[src/rtl/pueo_threshold_loader.sv]
// Streams one packet of threshold words into the head of a cascaded DSP threshold
// chain, then issues a single update strobe. Optional gap timeout: PUEO_THRESH_LOADER_TIMEOUT_EN.
module pueo_threshold_loader #(
  parameter int NSTAGES     = 16,
  parameter int THRESH_BITS = 18,
  parameter int TIMEOUT     = 255
) (
  input  logic                     clk_i,
  input  logic                     rst_i,
  input  logic [2*THRESH_BITS-1:0] s_thresh_tdata,
  input  logic                     s_thresh_tvalid,
  output logic                     s_thresh_tready,
  input  logic                     s_thresh_tlast,
  input  logic                     update_ok_i,
  output logic [2*THRESH_BITS-1:0] thresh_o,
  output logic [1:0]               thresh_wr_o,
  output logic [1:0]               thresh_update_o,
  output logic                     busy_o,
  output logic                     done_o,
  output logic                     err_o
);

  localparam int CW = $clog2(NSTAGES + 1);
  localparam int WW = 2 * THRESH_BITS;

  typedef enum logic [1:0] {IDLE, LOAD, DRAIN, WAIT_UPD} state_t;

  state_t          state_q, state_d;
  logic [CW-1:0]   count_q, count_d;
  logic [CW-1:0]   count_inc;
  logic [WW-1:0]   thresh_q, thresh_d;
  logic            wr_q, wr_d;
  logic            upd_q, upd_d;
  logic            done_q, done_d;
  logic            err_q, err_d;
  logic            ready;
  logic            accept;
  logic            timeout_hit;

  assign ready           = (state_q != WAIT_UPD);
  assign accept          = s_thresh_tvalid & ready;
  assign s_thresh_tready = ready & ~rst_i;

  // Word count including the beat being accepted this cycle.
  assign count_inc = (state_q == IDLE) ? CW'(1) : count_q + CW'(1);

`ifdef PUEO_THRESH_LOADER_TIMEOUT_EN
  localparam int GW = $clog2(TIMEOUT + 1);
  logic [GW-1:0] gap_q, gap_d;

  always_comb begin
    gap_d       = gap_q;
    timeout_hit = 1'b0;
    if (state_q == LOAD || state_q == DRAIN) begin
      if (accept) begin
        gap_d = '0;
      end else if (gap_q == GW'(TIMEOUT - 1)) begin
        timeout_hit = 1'b1;
        gap_d       = '0;
      end else begin
        gap_d = gap_q + GW'(1);
      end
    end else if (state_q == IDLE) begin
      gap_d = '0;
    end
  end

  always_ff @(posedge clk_i or posedge rst_i) begin
    if (rst_i) gap_q <= '0;
    else       gap_q <= gap_d;
  end
`else
  // TIMEOUT is only meaningful with the gap counter; a negative value is never valid.
  assign timeout_hit = (TIMEOUT < 0);
`endif

  always_comb begin
    state_d  = state_q;
    count_d  = count_q;
    thresh_d = thresh_q;
    wr_d     = 1'b0;
    upd_d    = 1'b0;
    done_d   = 1'b0;
    err_d    = 1'b0;
    case (state_q)
      IDLE, LOAD: begin
        if (accept) begin
          thresh_d = s_thresh_tdata;
          wr_d     = 1'b1;
          count_d  = count_inc;
          if (s_thresh_tlast) begin
            if (count_inc == CW'(NSTAGES)) begin
              state_d = WAIT_UPD;
            end else begin
              err_d   = 1'b1;
              state_d = IDLE;
              count_d = '0;
            end
          end else if (count_inc == CW'(NSTAGES)) begin
            state_d = DRAIN;
          end else begin
            state_d = LOAD;
          end
        end else if (timeout_hit) begin
          err_d   = 1'b1;
          state_d = IDLE;
          count_d = '0;
        end
      end
      DRAIN: begin
        if ((accept && s_thresh_tlast) || timeout_hit) begin
          err_d   = 1'b1;
          state_d = IDLE;
          count_d = '0;
        end
      end
      WAIT_UPD: begin
        // Hold tready low through the update and done pulses so the next
        // packet starts only after done_o.
        if (done_q) begin
          state_d = IDLE;
          count_d = '0;
        end else if (upd_q) begin
          done_d = 1'b1;
        end else if (update_ok_i) begin
          upd_d = 1'b1;
        end
      end
      default: begin
        state_d = IDLE;
        count_d = '0;
      end
    endcase
  end

  always_ff @(posedge clk_i or posedge rst_i) begin
    if (rst_i) begin
      state_q  <= IDLE;
      count_q  <= '0;
      thresh_q <= '0;
      wr_q     <= 1'b0;
      upd_q    <= 1'b0;
      done_q   <= 1'b0;
      err_q    <= 1'b0;
    end else begin
      state_q  <= state_d;
      count_q  <= count_d;
      thresh_q <= thresh_d;
      wr_q     <= wr_d;
      upd_q    <= upd_d;
      done_q   <= done_d;
      err_q    <= err_d;
    end
  end

  assign thresh_o        = thresh_q;
  assign thresh_wr_o     = {2{wr_q}};
  assign thresh_update_o = {2{upd_q}};
  assign busy_o          = (state_q != IDLE);
  assign done_o          = done_q;
  assign err_o           = err_q;

endmodule
[config.mk]
export PLATFORM = ihp-sg13g2
export DESIGN_NAME = pueo_threshold_loader
export DESIGN_NICKNAME = d
export VERILOG_FILES = /design/src/rtl/pueo_threshold_loader.sv
export SDC_FILE = /design/constraint.sdc
export NUM_CORES = 1
export LEC_CHECK = 0
export ABC_AREA = 1
export BUFFER_PORTS_ARGS = -buffer_cell sg13g2_buf_2
export CAP_MARGIN = 15
export CORE_MARGIN = 18
export CORE_UTILIZATION = 53
export CTS_CLUSTER_SIZE = 7
export DETAILED_ROUTE_END_ITERATION = 8
export GPL_TIMING_DRIVEN = 0
export PLACE_DENSITY = 0.9
export SLEW_MARGIN = 5
export SYNTH_ARGS = -nofsm -noshare
export SYNTH_HDL_FRONTEND = slang
export SYNTH_SLANG_ARGS = --single-unit
[constraint.sdc]
create_clock -name clk_i -period 1.65 [get_ports clk_i]
set_input_delay 0.0825 -clock clk_i [delete_from_list [all_inputs] [get_ports clk_i]]
set_output_delay 0.0825 -clock clk_i [all_outputs]
set_load 0.1 [all_outputs]
==> results.md, run 1 <==
- Post-Synthesis Cells: 146
- CP arrival: 1480 ps
- Vias in the first global route: about 1400
- Initial antenna violation count: 0
- IO Pins: 85
- CTS tree: done
- Max-fanout violation count: 0
- Post-DR wirelength/cell: about 27 um
- Area Growth Syn to Fin: 28.2%
- Tot GR Track Use: 6.82%
- TritonCTS Buffers: 9
- Setup TNS Final: 0 ps
- Pwr dens: 587 mW/mm^2
- Drt total wl: 6.71 mm
- Hold Vio Cnt, Final: 0
- GRT overflow: 0
- Worst setup SP type: flip-flop
- Initial Util: 55.1%
- Hold path cells: 2
- Status: completed
- Fill cells: 280
- Die width: 118 um
- Most frequent cells in the layout: 84 x buf_2, 47 x dfrbpq_1, 36 x mux2_1
- Peak Freq: 727 MHz
- Critical path class: reg -> reg
- Buffers added on ports: 84
- # nets final: a little under 300
- Clk Latency, worst-skew pair: 220 ps
- Synth cell types: 19
- RSZ-0062 raised after global routing: false
- Register area share after synthesis: 64.9%
- CP endpoint kind: flip-flop
- #FFs+latches synth: 47
- Setup Fix Bufs, Post-CTS: 0
- DP Area: 0.00440 mm^2
- Worst-Margin Slew: 281 ps
- Root Buffer: buf_4
- Final setup fails: 0
- Final cycle utilization of the critical path: 83.4%
- Clock Power Share: roughly 16%
- Drt via density: 5.26
- # clock sinks: 47
- Pre-antenna DRT Iters: 4
- Peak supply drop: 0.0100 V
- Post-layout instance area: 0.00455 mm^2
- Minimum clock period: roughly 1400 ps
- Critical-path maximum fanout: 8
- Core Util, Final: a little over two thirds
- Maxcap violations: 0
- Final-report max-slew violation count: 0
- Tap cell count: 0
- Die Y: 118 um
- Most common cell after layout, fill and taps aside: buf_2
- DR DRC count: 0
- Final Skew: 3.27 ps
- CTS max path bufs: 2
- Standard-cell row count: 21
- First-pass GRT wire length: between 10 and 15 mm
- First-iteration detailed-routing DRC count: 68
- Relative slew slack: roughly nine tenths
- Core Region: 0.00644 mm^2
- Reg2Reg Depth: 7
- Die area: 0.0139 mm^2
- P_leak: 153 nW
- Switching power: 685 uW
- Largest net degree at the start of global routing: 9
- Share of cells above drive strength 1: between 40 and 50%
- Worst-path clk slew: 50 ps
- Post-Syn Nets: approximately 190
- Post-Synthesis Cell Area: 0.00355 mm^2
- Diode count: 0
- CP Data Required Time: 1750 ps
- CTS H-tree lvls: 3
- Combinational power share: ~22%
- RD Place Congestion: 0.511
- Final Total Pwr: 2.67 mW
- Cells after DPL: 242
- Cell internal pwr: 1.98 mW
- CTS resizes: 0
- Syn_area_per_cell: ~24 um^2
- Sequential power share: 62.3%
- Post-DP HPWL: 5.60 mm
- Synth warn: 1
- Final Non-Filler Cells: approximately 250
- Min-Delay Path Class: in -> reg
- Via count: approximately 1300
- Switch share: between 20% and 30%
- ANT nets after route: 0
## final timing paths
kind | startpoint | end | slack (ps)
min | s_thresh_tdata[24] | thresh_o[24] | 50
max reg2reg | state_q[1] | thresh_o[35] | 270
max | state_q[1] | thresh_o[35] | 270
min reg2reg | upd_q | upd_q | 290
min in group asynchronous | rst_i | thresh_o[9] | 180
max in group asynchronous | rst_i | thresh_o[11] | 940
## stage by stage
step	hold WS [ps]	worst slack (ps)
global placement	233	218
floorplan	169	539
finish	47.1	274
detailed placement	239	278
global route	29.6	175
CTS	39.6	257
## synth_stat cells
cell / n / share of area [%]
nand3_1: 2 / 0.51
nand2b_1: 2 / 0.51
mux2_1: 36 / 18
nor2_1: 5 / 1.0
nand2_1: 11 / 2.2
inv_4: 3 / 0.92
nand4_1: 1 / 0.31
inv_2: 1 / 0.20
nor2b_2: 1 / 0.36
nand2b_2: 1 / 0.41
nor3_1: 4 / 1.0
buf_8: 4 / 2.7
dfrbpq_1: 47 / 65
o21ai_1: 4 / 1.0
inv_1: 7 / 1.1
buf_1: 4 / 0.82
nor2b_1: 3 / 0.77
nand2_2: 6 / 1.8
a21oi_1: 4 / 1.0
## area by class of cell
type,count,area (um^2),share of cell area (%)
sequential,47,2300,50.6
multi-input combinational,80,1050,23.0
buffer,8,123,2.71
clock inverter,1,5.44,0.120
inverter,11,78.0,1.71
timing repair buffer,97,865,19.0
clock buffer,9,131,2.87
## critical path, cell delays in order (launching register included)
cell and delay (ps):
dfrbpq_1 260, inv_4 60, nand2_2 50, buf_8 80
buf_1 240, buf_8 150, buf_1 200, mux2_1 220
## flip-flops by register name, indices dropped and copies added (netlist names)
register,count
wr_q,1
thresh_o,36
upd_q,1
state_q,2
err_o,1
done_o,1
count_q,5
## cell families after synthesis
| family | after synthesis | share of synthesized area (%) |
|---|---|---|
| AOI/OAI and AO/OA | 8 | 2.04 |
| and+or+nand+nor | 36 | 9.00 |
| muxes | 36 | 18.4 |
| DFF | 47 | 64.9 |
| buffers and inverters | 19 | 5.67 |
## metal layers
layer   global-route usage, %  routed length [um]
Metal2                   18.1                3770
Metal4                      0                  29
Metal5                      0                   0
Metal3                   10.2                2900
## what timing repair did
item | 4_1_cts | 5_1_grt
endpoints found under the setup margin | 0 | 0
hold buffers | 1 | 0
hold endpoints to repair | 1 | 0
## power groups by stage
stage	clock network, mW	registers (mW)	logic (mW)
2_1_floorplan	0	1.99	0.131
3_3_place_gp	0	1.68	0.569
3_5_place_dp	0	1.68	0.581
4_1_cts	0.434	1.66	0.585
5_1_grt	0.477	1.67	0.602
6_report	0.427	1.66	0.579
(Power assumes the default switching activity.)
==> inputs of run 2 (changes only) <==
--- a/config.mk
+++ b/config.mk
@@ -9,11 +9,11 @@
 export BUFFER_PORTS_ARGS = -buffer_cell sg13g2_buf_2
 export CAP_MARGIN = 15
 export CORE_MARGIN = 18
-export CORE_UTILIZATION = 53
+export CORE_UTILIZATION = 49
 export CTS_CLUSTER_SIZE = 7
 export DETAILED_ROUTE_END_ITERATION = 8
 export GPL_TIMING_DRIVEN = 0
-export PLACE_DENSITY = 0.9
+export PLACE_DENSITY = 0.84
 export SLEW_MARGIN = 5
 export SYNTH_ARGS = -nofsm -noshare
 export SYNTH_HDL_FRONTEND = slang
==> constraint.sdc (replaced) <==
create_clock -name clk_i -period 1.37 [get_ports clk_i]
set_input_delay 0.0685 -clock clk_i [delete_from_list [all_inputs] [get_ports clk_i]]
set_output_delay 0.0685 -clock clk_i [all_outputs]
set_load 0.1 [all_outputs]
==> run 2 against run 1 <==
  * Register-to-register slack worse by 160 ps
  * Via count is 0.75% lower
  * Non-clock buffer count stayed put
  * Die area is 5.6% higher
  * Critical path depth stayed put
  * First-iteration DRC count is 12% lower
  * Critical path type unchanged
  * Critical endpoint is now thresh_o[8]
  * Largest cell class unchanged
  * Largest power group unchanged
  * Highest routed layer is now Metal3
==> results.md, run 2 (synthesized netlist as in run 1, its figures left out) <==
- Buffers added on ports: 84
- # nets final: between 200 and 300
- Final Total Pwr: 3.21 mW
- Sequential power share: 62.3%
- Initial Util: roughly half
- Switching power: 822 uW
- Final setup fails: 0
- Final-report max-slew violation count: 0
- Initial antenna violation count: 0
- RSZ-0062 raised after global routing: false
- DR DRC count: 0
- Worst setup SP type: flip-flop
- Drt via density: 5.23
- IO Pins: 85
- Worst hold slack: around 32 ps
- Hold path cells: 2
- Wl on Metal2: approximately 3.5 mm
- Worst-path clk slew: around 40 ps
- Hold Vio Cnt, Final: 0
- Hold Crit Start: s_thresh_tdata[1]
- Hold EP: thresh_o[1]
- CP endpoint kind: flip-flop
- Share of cells above drive strength 1: roughly 43%
- Minimum clock period: ~1300 ps
- First-iteration detailed-routing DRC count: 60
- GRT overflow: 0
- RD Place Congestion: 0.511
- Die Y: 121 um
- Post-DP HPWL: ~5.6 mm
- First-pass GRT wire length: 10.5 mm
- Core Util, Final: 64.8%
- Final cycle utilization of the critical path: about 92%
- Fill cells: 332
- Peak Freq: 793 MHz
- Diode count: 0
- TritonCTS Buffers: 9
- Drt total wl: 6.70 mm
- Area Growth Syn to Fin: 28.3%
- Tot GR Track Use: 6.60%
- Most common cell after layout, fill and taps aside: buf_2
- Setup Fix Bufs, Post-CTS: 0
- CTS tree: done
- CP arrival: 1370 ps
- Pwr dens: 706 mW/mm^2
- Vias in the first global route: 1540
- Post-DR wirelength/cell: approximately 26 um
- Max-fanout violation count: 0
- WL Metal4: 0 um
- Final Skew: 2.31 ps
- Most frequent cells in the layout: 85 x buf_2, 47 x dfrbpq_1, 36 x mux2_1
- Critical-path maximum fanout: 8
- Reg2reg setup slack: 110 ps
- Largest register FFs: 36
- Clock Power Share: 15.9%
- Switch share: 25.6%
- Critical path class: reg -> reg
- Via count: about 1300
- Pre-antenna DRT Iters: 2
- P_leak: 188 nW
- Maxcap violations: 0
- Metal3 Wirelength: roughly 3.2 mm
- Reg2Reg Capture Point: thresh_o[8]
- Worst R2R Start: state_q[1]
- CTS H-tree lvls: 3
- Largest net degree at the start of global routing: 9
- Final Non-Filler Cells: 253
- Status: completed
- Cell internal pwr: approximately 2.4 mW
- Reg2Reg Depth: 7
- Root Buffer: buf_4
- Standard-cell row count: 22
- Clk Latency, worst-skew pair: 230 ps
- Storage cell area: 0.00230 mm^2
- Cells after DPL: ~240
- Min-Delay Path Class: in -> reg
- Combinational power share: about 22%
- Worst-Margin Slew: 226 ps
- # clock sinks: 47
- Die width: 121 um
- Area of the multi-input gates: 0.00105 mm^2
- Relative slew slack: 91.0%
- CP Data Required Time: around 1500 ps
- Core Region: about 0.007 mm^2
- CTS max path bufs: 2
- Die area: about 0.015 mm^2
- Tap cell count: 0
- ANT nets after route: 0
- Peak supply drop: 0.00483 V
## run 2: changes by cell type in the layout (fill, tap and decap cells not counted)
cell,delta
buf_1,-1
buf_2,+1
## run 2: worst max path at each step
stage	from	to	slack, ps	cells after the start
3_5_place_dp	state_q[1]	thresh_o[6]	-40	7
6_report	state_q[1]	thresh_o[8]	110	7
3_3_place_gp	rst_i	thresh_o[7]	-90	2
2_1_floorplan	rst_i	count_q[0]	270	1
5_1_grt	state_q[1]	thresh_o[31]	20	7
4_1_cts	state_q[1]	thresh_o[29]	90	7
## run 2: layout make-up
| cell class | instances | area share [%] |
|---|---|---|
| Sequential cell | 47 | 50.6 |
| Clock inverter | 1 | 0.120 |
| Inverter | 11 | 1.71 |
| Multi-Input combinational cell | 80 | 23.0 |
| Buffer | 8 | 2.71 |
| Clock buffer | 9 | 2.87 |
| Timing Repair Buffer | 97 | 19.1 |
## run 2: timing repair
item                       in CTS  in global routing
hold endpoints to repair        1                  0
setup endpoints to repair      23                  0
gates resized for setup         1                  0
hold buffers                    1                  0
## run 2: worst max-delay path, stage by stage, from the launching register on
cell	delay, ps
dfrbpq_1	260
inv_4	60
nand2_2	40
buf_8	70
buf_2	170
buf_8	120
buf_1	200
mux2_1	210
## run 2: power groups by stage
stage | combinational [mW] | clock, mW | sequential, mW
3_3_place_gp | 0.687 | 0 | 2.02
5_1_grt | 0.728 | 0.567 | 2.01
3_5_place_dp | 0.701 | 0 | 2.02
6_report | 0.698 | 0.511 | 2.00
2_1_floorplan | 0.158 | 0 | 2.39
4_1_cts | 0.705 | 0.525 | 2.00
## run 2: metal layers
metal | track usage [%] | share of wire [%] | vias to the layer above
Metal5 | 0 | 0 | -
Metal2 | 15.8 | 52 | 574
Metal3 | 11.1 | 48 | 0
Metal1 | - | - | 748
Metal4 | 0 | 0 | 0
## run 2: per-stage QoR
step | area, um^2 | worst slack, ps | TNS, ps
6_report | 4550 | 109 | 0
5_1_grt | 4550 | 15.5 | 0
4_1_cts | 4550 | 90.8 | 0
3_5_place_dp | 4400 | -38.9 | -560
3_3_place_gp | 4310 | -86.2 | -3620
2_1_floorplan | 3550 | 273 | 0
==> inputs of run 3 (changes only) <==
--- a/config.mk
+++ b/config.mk
@@ -9,11 +9,12 @@
 export BUFFER_PORTS_ARGS = -buffer_cell sg13g2_buf_2
 export CAP_MARGIN = 15
 export CORE_MARGIN = 18
-export CORE_UTILIZATION = 49
+export CORE_UTILIZATION = 53
 export CTS_CLUSTER_SIZE = 7
 export DETAILED_ROUTE_END_ITERATION = 8
 export GPL_TIMING_DRIVEN = 0
-export PLACE_DENSITY = 0.84
+export PLACE_DENSITY = 0.9
+export SETUP_SLACK_MARGIN = 0.15
 export SLEW_MARGIN = 5
 export SYNTH_ARGS = -nofsm -noshare
 export SYNTH_HDL_FRONTEND = slang
==> constraint.sdc (replaced) <==
create_clock -name clk_i -period 1.6 [get_ports clk_i]
set_input_delay 0.32 -clock clk_i [delete_from_list [all_inputs] [get_ports clk_i]]
set_output_delay 0.32 -clock clk_i [all_outputs]
set_load 0.1 [all_outputs]
==> run 3 against run 2 <==
  * Non-clock buffer count decreased by 1
  * Critical path depth stayed put
  * Total power shrank 14%
  * Critical endpoint is now thresh_o[35]
  * Cell count shrank 0.40%
  * Fmax is 0.55% higher
  * Global-route usage up 0.21 points
  * Largest cell class unchanged
  * Sequential power down 14%
  * Combinational power decreased by 15%
  * Final area down 0.36%
  * Utilization rose by 5.6 points
  * Sequential share of layout area is 0.18 points higher
==> results.md, run 3 (synthesized netlist as in run 1, its figures left out) <==
- Largest net degree at the start of global routing: 9
- First-iteration detailed-routing DRC count: 90
- Final setup fails: 0
- Clk Latency, worst-skew pair: 220 ps
- # nets final: 294
- Final Skew: around 3.3 ps
- Worst-path clk slew: 50 ps
- Die area: 0.0139 mm^2
- Worst setup SP type: flip-flop
- GRT overflow: 0
- Via count: 1340
- Peak supply drop: 0.0104 V
- RSZ-0062 raised after global routing: false
- Status: completed
- Core Region: roughly 0.0064 mm^2
- Drt via density: 5.32
- Pwr dens: slightly above 600 mW/mm^2
- P_leak: 153 nW
- Area Growth Syn to Fin: 27.8%
- Hold_buf cts: 0
- Worst hold slack: 241 ps
- First-pass GRT wire length: 10.1 mm
- Critical-path maximum fanout: 8
- Most common cell after layout, fill and taps aside: buf_2
- Vias in the first global route: 1441
- Largest register FFs: 36
- Min-Delay Path Class: in -> reg
- CTS max path bufs: 2
- Relative slew slack: around nine tenths
- Buffers added on ports: 84
- Final-report max-slew violation count: 0
- Hold Vio Cnt, Final: 0
- TritonCTS Buffers: 9
- Post-DP HPWL: 5.60 mm
- Tap cell count: 0
- Share of cells above drive strength 1: 43.7%
- Max-fanout violation count: 0
- ANT nets after route: 0
- RD Place Congestion: 0.511
- Core Util, Final: 70.4%
- Die width: roughly 120 um
- # clock sinks: 47
- Standard-cell row count: 21
- Post-DR wirelength/cell: 26.6 um
- CP Data Required Time: around 1700 ps
- Most frequent cells in the layout: 85 x buf_2, 47 x dfrbpq_1, 36 x mux2_1
- Critical path class: reg -> reg
- Drt total wl: 6.70 mm
- Worst-Margin Slew: 244 ps
- Initial antenna violation count: 0
- Pre-antenna DRT Iters: 4
- Initial Util: 55.1%
- Maxcap violations: 0
- Final Total Pwr: 2.75 mW
- Final cycle utilization of the critical path: 78.4%
- Root Buffer: buf_4
- Tot GR Track Use: 6.81%
- IO Pins: 85
- Diode count: 0
- DR DRC count: 0
- Die Y: 118 um
- CTS H-tree lvls: 3
- CP endpoint kind: flip-flop
- Minimum clock period: roughly 1300 ps
- CTS tree: done
- CP arrival: 1360 ps
- Peak Freq: 798 MHz
run 3: changes by cell type in the layout (fill, tap and decap cells not counted), sizes merged:
cell         change
dlygate4sd3      -1
run 3: metal layers:
layer | track usage, % | wire length, um | share of wire [%] | vias up
Metal1 | - | - | - | 736
Metal2 | 18.0 | 3750 | 56 | 592
Metal3 | 10.2 | 2910 | 43 | 12
Metal4 | 0 | 40 | 0.60 | 0
Metal5 | 0 | 0 | 0 | -
run 3: layout make-up:
type                            count  area, um^2
Buffer                              8         123
Clock buffer                        9         131
Clock inverter                      1        5.44
Fill cell                         281        1900
Inverter                           11        78.0
Multi-Input combinational cell     80        1050
Sequential cell                    47        2300
Timing Repair Buffer               96         851
run 3: per-stage QoR:
step                worst slack, ps  std cells  instance area, um^2  TNS, ps
floorplan                       251        146                 3550        0
global placement              -69.8        230                 4310    -2900
detailed placement              127        242                 4400        0
CTS                             207        252                 4530        0
global route                    262        252                 4540        0
finish                          346        252                 4540        0
run 3: power by group:
group / total [mW] / switching (mW) / internal [mW]
clock: 0.440 / 0.232 / 0.208
sequential: 1.72 / 0.0354 / 1.68
combinational: 0.596 / 0.439 / 0.157
run 3: final timing paths:
path | slack [ps] | depth (start not counted) | to | startpoint
min in group asynchronous | 420 | 3 | thresh_o[9] | rst_i
worst max register to register | 350 | 7 | thresh_o[35] | state_q[1]
worst max-delay path | 350 | 7 | thresh_o[35] | state_q[1]
worst min-delay path | 240 | 3 | upd_q | update_ok_i
max in group asynchronous | 650 | 5 | thresh_o[11] | rst_i
worst min register to register | 290 | 1 | upd_q | upd_q
run 3: timing repair:
item | 4_1_cts | 5_1_grt
setup endpoints to repair | 0 | 15
gates resized for setup | 0 | 1
setup buffers | 0 | 0
run 3: critical path: stages (launching register included):
cell and delay [ps]:
dfrbpq_1 260, inv_4 60, nand2_2 50, buf_8 80, buf_2 160, buf_8 110, buf_1 200, mux2_1 220
